`config.mk`:
```
export PLATFORM = ihp-sg13g2
export DESIGN_NAME = change_dispenser
export DESIGN_NICKNAME = d
export VERILOG_FILES = /design/src/rtl/change_dispenser.sv
export SDC_FILE = /design/constraint.sdc
export NUM_CORES = 1
export LEC_CHECK = 0
export BUFFER_PORTS_ARGS = -buffer_cell sg13g2_buf_2
export CORE_MARGIN = 35
export CORE_UTILIZATION = 25
export DETAILED_ROUTE_END_ITERATION = 10
export GPL_TIMING_DRIVEN = 1
export MAX_ROUTING_LAYER = Metal4
export PLACE_DENSITY = 0.5
export SLEW_MARGIN = 30
export SYNTH_ARGS = -nofsm -noshare
export SYNTH_HDL_FRONTEND = slang
export SYNTH_SLANG_ARGS = --single-unit
```
`constraint.sdc`:
```
create_clock -name clk -period 2.9 [get_ports clk]
set_input_delay 0 -clock clk [delete_from_list [all_inputs] [get_ports clk]]
set_output_delay 0 -clock clk [all_outputs]
set_load 0.005 [all_outputs]
```
`src/rtl/change_dispenser.sv`:
```
// Greedy coin dispenser: pays out a change amount one coin per cycle, taking the
// largest denomination that still fits and is in stock, and flags inexact change.
module change_dispenser #(
  parameter int D0 = 1,
  parameter int D1 = 5,
  parameter int D2 = 10,
  parameter int D3 = 50
) (
  input  logic       clk,
  input  logic       rst,
  input  logic       start,
  input  logic [7:0] amt,
  input  logic       load,
  input  logic [1:0] load_sel,
  input  logic [7:0] load_cnt,
  output logic [1:0] coin,
  output logic       coin_vld,
  output logic       busy,
  output logic       done,
  output logic       err,
  output logic [7:0] rem,
  output logic [7:0] inv_q
);

  typedef enum logic [1:0] {IDLE, DISP, FIN} state_t;

  localparam int DENOM [4] = '{D0, D1, D2, D3};

  state_t     state;
  logic [7:0] inv [4];

  logic       pick_ok;
  logic [1:0] pick;
  logic [7:0] pick_val;

  // Ascending scan, last hit wins: denominations increase with code, so the
  // surviving pick is the largest coin that fits the remainder and is stocked.
  always_comb begin
    pick_ok  = 1'b0;
    pick     = 2'd0;
    pick_val = 8'd0;
    for (int k = 0; k < 4; k++) begin
      if (inv[k] != 8'd0 && DENOM[k] <= int'(rem)) begin
        pick_ok  = 1'b1;
        pick     = 2'(k);
        pick_val = 8'(DENOM[k]);
      end
    end
  end

  assign inv_q = inv[load_sel];

  always_ff @(posedge clk or posedge rst) begin
    if (rst) begin
      state    <= IDLE;
      for (int k = 0; k < 4; k++) inv[k] <= 8'd0;
      rem      <= 8'd0;
      coin     <= 2'd0;
      coin_vld <= 1'b0;
      busy     <= 1'b0;
      done     <= 1'b0;
      err      <= 1'b0;
    end else begin
      case (state)
        IDLE: begin
          coin_vld <= 1'b0;
          done     <= 1'b0;
          if (load) inv[load_sel] <= load_cnt;
          if (start) begin
            rem   <= amt;
            err   <= 1'b0;
            busy  <= 1'b1;
            state <= DISP;
          end
        end
        DISP: begin
          if (pick_ok) begin
            coin      <= pick;
            coin_vld  <= 1'b1;
            rem       <= rem - pick_val;
            inv[pick] <= inv[pick] - 8'd1;
          end else begin
            // Nothing fits: whatever remains is the shortfall reported to the host.
            coin_vld <= 1'b0;
            busy     <= 1'b0;
            done     <= 1'b1;
            err      <= (rem != 8'd0);
            state    <= FIN;
          end
        end
        FIN: begin
          coin_vld <= 1'b0;
          done     <= 1'b0;
          state    <= IDLE;
        end
        default: state <= IDLE;
      endcase
    end
  end

endmodule

```
==> run metrics, run 1 <==
post-synthesis sequential area ratio=0.362; Vias=3489; antenna-violating nets left=0; Final setup viols=0; CP max stage delay=360 ps; DIE AREA=53500 µm²; Mapped Cells=426; post-layout util=0.276; hold_buf cts=0; Post-Syn Nets=448; tap cells=0; DRT iter0 DRCs=202; Worst Tran Pin Value=544 ps; fin crit period=2470 ps; Buffers on Ports=43; CTS buffer count=9; Clk pwr share=0.103; leakage power=1150 nW; Layout Nets=503; initial antenna violation count=0; Metal3 wire length=7830 µm; Die Width=231 µm; DRT Pass-1 Iters=4; critical path class=register to register; Sw Ratio=0.400; Crit Path Max Fanout=8; root buffer cell=buf_8; CP arrival=2510 ps; crit path cell chain=buf_1, o21ai_1, a22oi_1, buf_1, a22oi_1, o21ai_1, nand4_1, nor4_2, xnor2_1, a221oi_1, a21oi_1; Req. time, crit path=2940 ps; max-fanout violation count=0; Clock Latency Late Sink=180 ps; Comb power frac=0.506; Starting Density=0.261; Metal2 WL=8760 µm; hold crit path type=input port to register; PostCTS Resize Cnt=0; Achievable Freq=404 MHz; period utilization=0.853; largest net degree at the start of global routing=9; YS warnings=1; GP Congestion=0.603; final max-slew violation count=0; PwrDens=561 nW/µm²; register share of total power=0.391; htree depth=3; drt via density=7.28; CTS Sinks=48; clock skew=3.56 ps; Max Cap Viol=0; first-pass GRT wire length=25900 µm; slowest cell on the critical path=nand4_1; WL/cell=36.5 µm; Die H=231 µm; maximum VDD drop=9.37 mV; RSZ-0062 raised after global routing=no; hpwl dp=14400 µm; vias in the first global route=3522; final-report hold violation count=0; headroom to the max-slew limit=0.783; Post-Route WL=17500 µm; Avg Cell Area, Syn=15.3 µm²; CP startpoint kind=register; Cell Count, Final, Fillers Out=479; Synth cell types=38; Max Used Layer=Metal4; clock-pin slew on the worst setup and hold paths=30 ps; DRC viols=0; GRT Residual Overflow=0; Synth Cell Area=6500 µm²; NetSw=1.54 mW; CP endpoint kind=register; clock buffer depth=2; Post-CTS Setup Bufs=0; Row Count=41; Metal4 WL post-DR=873 µm; CTS tree=done; top_reg_cell synth=dfrbpq_1; FILL cells=1742; GR Util All Layers=0.0583; setup_tns=0 ps; Layout area overhead=5.72%; status=finished, final reports clean; cell-internal power=2.31 mW; io pins=44; diode count=0; core area=24900 µm²; share of cells above drive strength 1=0.144; Placed Cells=470; Yosys reg bits=48
## synthesized netlist by cell type, types with 2 or more instances
cell       n  share of area
o21ai_1   56          0.078
dfrbpq_1  48           0.36
nand2_1   36          0.040
nand3_1   34          0.047
a21oi_1   22          0.031
a22oi_1   22          0.037
inv_1     20          0.017
buf_1     18          0.020
nor3_1    15          0.021
a21o_1    14          0.027
mux2_1    14          0.039
and2_1    13          0.018
a221oi_1  12          0.027
nor2_1    12          0.013
nor4_1    12          0.020
buf_4     10          0.022
buf_8      8          0.029
mux4_1     8          0.047
nor2b_1    8          0.011
and3_1     5         0.0098
nand2_2    5         0.0084
nand4_1    5         0.0084
xnor2_1    5          0.011
nor4_2     4          0.013
buf_2      3         0.0042
nand2b_1   2         0.0028
or2_1      2         0.0028
or3_1      2         0.0039
xor2_1     2         0.0045
## stage by stage
step	setup slack (ps)	total power, mW	area, µm²	hold slack [ps]
2_1_floorplan	991	2.95	6500	127
3_3_place_gp	457	3.47	6660	197
3_5_place_dp	514	3.45	6660	203
4_1_cts	480	3.86	6870	6.43
5_1_grt	237	4.12	6870	24.8
6_report	428	3.85	6870	16.1
## cell type report
class	instances	area (µm²)	area share
clock buffers	9	212	0.0309
inverters	21	116	0.0169
multi-input cells	317	3490	0.508
flip-flops and latches	48	2350	0.342
repair buffers	84	697	0.101
## routing by layer
metal / vias up / GRT usage
Metal5: - / -
Metal4: 0 / 0.000790
Metal3: 105 / 0.0677
Metal2: 1673 / 0.104
Metal1: 1711 / -
## path summary, 6_finish.rpt
| kind | start | end | depth (start not counted) | slack, ps |
|---|---|---|---|---|
| setup reg to reg | rem[1] | inv[7] | 11 | 430 |
| setup / recovery | rem[1] | inv[7] | 11 | 430 |
| max in group asynchronous | rst | inv[10] | 5 | 1990 |
| min in group asynchronous | rst | state[1] | 2 | 160 |
| hold / removal | amt[7] | rem[7] | 3 | 20 |
| hold reg to reg | err | err | 2 | 300 |
## power by group through the flow
stage / Sequential, mW / Combinational, mW / Clock (mW)
floorplan: 1.42 / 1.53 / 0
global placement: 1.51 / 1.96 / 0
detailed placement: 1.51 / 1.93 / 0
CTS: 1.51 / 1.95 / 0.404
global route: 1.54 / 2.16 / 0.425
finish: 1.51 / 1.95 / 0.396
## kinds of logic after synthesis
kind of cell / share of synthesized area
AO/OA/AOI/OAI: 0.200
XOR/XNOR: 0.0156
buffers and inverters: 0.101
flip-flops: 0.362
multiplexers: 0.0860
AND/OR/NAND/NOR: 0.236
## state kept, by name, indices dropped and copies added (netlist names)
register and flops:
coin 2, inv 32, busy 1, coin_vld 1, state 2, err 1
rem 8, done 1
## layout by cell type (no fill, tap or decap), types with 5 or more instances in the layout
| master | n |
|---|---|
| inv_1 | 20 |
| nor2b_1 | 8 |
| a21o_1 | 14 |
| nor3_1 | 15 |
| nand4_1 | 5 |
| a221oi_1 | 12 |
| a22oi_1 | 22 |
| buf_2 | 44 |
| dfrbpq_1 | 48 |
| buf_8 | 9 |
| nand2_1 | 36 |
| a21oi_1 | 22 |
| and3_1 | 5 |
| nand2_2 | 5 |
| nor2_1 | 12 |
| xnor2_1 | 5 |
| mux2_1 | 14 |
| o21ai_1 | 56 |
| nand3_1 | 34 |
| buf_1 | 39 |
| mux4_1 | 8 |
| and2_1 | 13 |
| nor4_1 | 12 |
## worst max-delay path: cells and delay by family (launching register included)
kind                      cells  cell delay [ps]
AOI/OAI and AO/OA             6              900
and+or+nand+nor               2              580
buffers and inverters         2              420
xor gates and xnor gates      1              240
DFF                           1              210
Note: power is estimated with default switching activity, not from simulation.
==> run 2, diff against run 1 <==
--- a/config.mk
+++ b/config.mk
@@ -6,6 +6,7 @@
 export NUM_CORES = 1
 export LEC_CHECK = 0
 export BUFFER_PORTS_ARGS = -buffer_cell sg13g2_buf_2
+export CORE_ASPECT_RATIO = 1.1
 export CORE_MARGIN = 35
 export CORE_UTILIZATION = 25
 export DETAILED_ROUTE_END_ITERATION = 10
==> run metrics, run 2 (synthesis results as in run 1) <==
tap cells=0; Worst Tran Pin Value=574 ps; CTS tree=done; vias in the first global route=3530; Crit. Startpoint=rem[6]; commonest cells after routing, fill and taps aside=o21ai_1, dfrbpq_1, buf_2; Max Cap Viol=0; RSZ-0062 raised after global routing=no; PwrDens=562 nW/µm²; CTS buffer count=9; Achievable Freq=380 MHz; FILL cells=1747; beginning of the worst register-to-register path=rem[6]; share of cells above drive strength 1=0.141; Post-Route WL=17900 µm; clock buffer depth=2; Vias=3599; Buffers on Ports=43; worst r2r dst=inv[17]; max-fanout violation count=0; Post-CTS Setup Bufs=0; CTS Sinks=48; area post-placement=6630 µm²; hold_buf cts=0; final-report hold violation count=0; Req. time, crit path=2960 ps; antenna-violating nets left=0; reg2reg path depth=9; Starting Density=0.260; NetSw=1.55 mW; fin crit period=2630 ps; final instance area=6840 µm²; Setup crit end=inv[17]; Row Count=43; Layout area overhead=5.25%; Placed Cells=467; flop2flop setup slack=270 ps; Layout Nets=500; hpwl dp=14400 µm; Sw Ratio=0.403; DRT Pass-1 Iters=4; Die H=239 µm; max FFs per register=32; htree depth=3; drt via density=7.56; GRT Residual Overflow=0; Final setup viols=0; dpl ws=318 ps; final max-slew violation count=0; commonest non-fill, non-tap cell in the layout=o21ai_1; maximum VDD drop=6.30 mV; critical path class=register to register; clock skew=4.00 ps; clock-pin slew on the worst setup and hold paths=30 ps; min setup slack post-route=269 ps; headroom to the max-slew limit=0.771; Crit Path Max Fanout=8; setup_tns=0 ps; GP Congestion=0.616; first-pass GRT wire length=26000 µm; initial antenna violation count=0; GR Util All Layers=0.0595; Largest Register=inv; PostCTS Resize Cnt=0; Die Width=224 µm; register share of total power=0.390; root buffer cell=buf_8; diode count=0; core area=25000 µm²; Cell Count, Final, Fillers Out=476; period utilization=0.907; CP startpoint kind=register; DIE AREA=53500 µm²; Clk pwr share=0.105; io pins=44; DRT iter0 DRCs=322; DRC viols=0; leakage power=1150 nW; hold crit path type=input port to register; CP endpoint kind=register; WL/cell=37.5 µm; Clock Latency Late Sink=180 ps; largest registers=inv: 32 flops, rem: 8 flops; CP arrival=2690 ps; largest net degree at the start of global routing=9; status=finished, final reports clean; Comb power frac=0.505; cell-internal power=2.29 mW
[run 2: changes by cell type in the layout (fill, tap and decap cells not counted)]
| cell | delta |
|---|---|
| buf_1 | -1 |
| buf_2 | -1 |
| buf_4 | -1 |
[run 2: worst min-delay path by stage]
stage                      from      to  slack (ps)  cells after the start
CTS                      amt[7]  rem[7]           8                      3
global placement         amt[2]  rem[2]         210                      3
floorplan           load_cnt[6]  inv[6]         130                      2
global route             amt[2]  rem[2]          20                      3
detailed placement       amt[7]  rem[7]         210                      3
finish                   amt[7]  rem[7]          20                      3
[run 2: routing by layer]
layer	routed length, µm	GRT usage	up-vias	part of all wire
Metal5	0	-	-	0
Metal4	1160	0.000318	0	0.065
Metal3	7900	0.0679	170	0.44
Metal2	8790	0.108	1729	0.49
Metal1	-	-	1700	-
[run 2: worst max-delay path, stage by stage (launching register included)]
cell,delay [ps]
dfrbpq_1,240
nor4_2,310
nand3_1,340
a22oi_1,310
and2_1,240
a21oi_1,220
buf_1,210
o21ai_1,160
buf_1,270
mux2_1,210
[run 2: layout make-up]
class                           count  area, µm²  share of cell area
Sequential cell                    48       2350               0.344
Inverter                           21        116              0.0170
Clock buffer                        9        212              0.0310
Multi-Input combinational cell    317       3490               0.511
Timing Repair Buffer               81        666              0.0974
[run 2: metrics by stage]
stage	utilization	power [mW]	hold WS, ps
2_1_floorplan	-	2.95	127
6_report	0.274	3.84	20.6
3_5_place_dp	0.265	3.42	208
3_3_place_gp	0.265	3.44	212
5_1_grt	0.274	4.09	17.3
4_1_cts	0.274	3.84	7.70
[run 2: power groups by stage]
stage,combinational [mW],clock [mW],sequential [mW]
after global placement,1.93,0,1.51
final,1.94,0.404,1.50
after floorplan,1.53,0,1.42
after CTS,1.93,0.412,1.50
after global routing,2.13,0.433,1.53
after detailed placement,1.92,0,1.51
==> run 3, diff against run 2 <==
--- a/config.mk
+++ b/config.mk
@@ -5,15 +5,16 @@
 export SDC_FILE = /design/constraint.sdc
 export NUM_CORES = 1
 export LEC_CHECK = 0
+export ABC_AREA = 1
 export BUFFER_PORTS_ARGS = -buffer_cell sg13g2_buf_2
 export CORE_ASPECT_RATIO = 1.1
 export CORE_MARGIN = 35
 export CORE_UTILIZATION = 25
 export DETAILED_ROUTE_END_ITERATION = 10
-export GPL_TIMING_DRIVEN = 1
 export MAX_ROUTING_LAYER = Metal4
-export PLACE_DENSITY = 0.5
+export PLACE_DENSITY = 0.51
 export SLEW_MARGIN = 30
 export SYNTH_ARGS = -nofsm -noshare
 export SYNTH_HDL_FRONTEND = slang
 export SYNTH_SLANG_ARGS = --single-unit
+export TNS_END_PERCENT = 30
==> run metrics, run 3 <==
status=finished, final reports clean; htree depth=3; tap cells=0; YS warnings=1; CP top delay family=simple AND/OR/NAND/NOR gates; PostCTS Resize Cnt=0; top cells by count, synth=nand2_1, a22oi_1, dfrbpq_1; largest net degree at the start of global routing=9; Mapped Cells=452; final instance area=6500 µm²; CP startpoint kind=register; max-fanout violation count=0; Synth Cell Area=5840 µm²; commonest cells after routing, fill and taps aside=nand2_1, a22oi_1, dfrbpq_1; hold crit path type=input port to register; Multi-input gate area=3040 µm²; CTS buffer count=9; clock skew=2.31 ps; DRT iter0 DRCs=189; Worst Tran Pin Value=392 ps; FF+latch area=2350 µm²; Vias=3327; Yosys reg bits=48; Clock Latency Late Sink=180 ps; DRC viols=0; Row Count=41; Placed Cells=508; first-pass GRT wire length=23700 µm; period utilization=0.760; post-layout util=0.288; CTS tree=done; setup_tns=0 ps; slowest cell on the critical path=dfrbpq_1; synth top area cells=dfrbpq_1, nand2_1, a22oi_1; Avg Cell Area, Syn=12.9 µm²; drt via density=6.44; RSZ-0062 raised after global routing=no; DRT Pass-1 Iters=4; Starting Density=0.259; CP arrival=2250 ps; PwrDens=535 nW/µm²; area post-placement=6290 µm²; root buffer cell=buf_8; Achievable Freq=454 MHz; final max-slew violation count=0; core area=22500 µm²; hold_buf cts=0; top cell type's share of synthesized area=0.403; Layout Nets=541; Synth area leader=dfrbpq_1; DIE AREA=49700 µm²; diode count=0; max FFs per register=32; CP max stage delay=210 ps; Buffers on Ports=43; FILL cells=1572; Die Width=216 µm; Req. time, crit path=2940 ps; final-report hold violation count=0; Synth cell types=25; dpl ws=721 ps; Cell Count, Final, Fillers Out=517; Die H=230 µm; Final setup viols=0; GP Congestion=0.619; headroom to the max-slew limit=0.844; hold_ws=19.5 ps; CP endpoint kind=register; io pins=44; Post-Syn Nets=474; vias in the first global route=3304; post-synthesis sequential area ratio=0.403; total power=3.47 mW; min setup slack post-route=697 ps; Crit Path Max Fanout=8; CTS Sinks=48; clock-pin slew on the worst setup and hold paths=30 ps; CP bufs+invs=2; Post-Route WL=15700 µm; WL/cell=30.3 µm; critical path class=register to register; antenna-violating nets left=0; fin crit period=2200 ps; commonest non-fill, non-tap cell in the layout=nand2_1; share of cells above drive strength 1=0.137; leakage power=1020 nW; GRT Residual Overflow=0; most frequent cell after synthesis=nand2_1; Max Cap Viol=0; GR Util All Layers=0.0593; crit path cell chain=nor2_2, nand2_2, nor2_1, inv_1, nand2_1, nand2_1, buf_1, a21oi_1, o21ai_1, nand2_2, nand3_1, nor2_2, nand2_2, nor2b_2, xnor2_1, nand2_1, a22oi_1; Post-CTS Setup Bufs=0; largest registers=inv: 32 flops, rem: 8 flops; top_reg_cell synth=dfrbpq_1; maximum VDD drop=7.50 mV; Largest Register=inv; hpwl dp=12700 µm; clock buffer depth=2; initial antenna violation count=0; Layout area overhead=11.3%
[run 3: cell types whose count changed after synthesis, sizes merged, moves of 20 or more]
cell	delta
a21oi	+26
inv	+27
a22oi	+28
o21ai	-31
buf	-20
nand2	+72
nor2	+25
[run 3: routing by layer]
layer   part of all wire  track usage  vias up  wire length [µm]
Metal1                 -            -     1692                 -
Metal2              0.50        0.107     1529              7800
Metal3              0.44       0.0667      106              6960
Metal4             0.059      0.00212        0               931
Metal5                 0            -        -                 0
[run 3: where the power goes]
group	switching, mW	internal [mW]	total (mW)
Combinational	1.01	0.597	1.60
Sequential	0.185	1.29	1.47
Clock	0.168	0.228	0.398
Total	1.36	2.11	3.47
[run 3: final cells by class]
cell class,count,area share
timing repair buffer,76,0.0969
sequential,48,0.362
multi-input combinational,336,0.468
clock buffer,9,0.0327
inverter,48,0.0408
[run 3: worst paths after layout]
kind                             start       to  slack (ps)  cells past startpoint
max in group asynchronous          rst   inv[5]        2020                      5
worst max-delay path            rem[6]  inv[14]         700                     17
worst min-delay path             start     busy          20                      3
min in group asynchronous          rst     busy         140                      2
worst min register to register    busy     busy         290                      2
worst max register to register  rem[6]  inv[14]         700                     17
[run 3: logic make-up (layout without fill, tap and decap cells)]
kind of cell	after synthesis	in the layout	synth area share
xor+xnor	11	11	0.0274
compound gates	135	135	0.235
flops	48	48	0.403
buf+inv	68	133	0.0765
simple gates	190	190	0.258
[run 3: worst min-delay path: stages]
cell	delay [ps]
buf_2	60
nand2_1	50
nand2_1	50
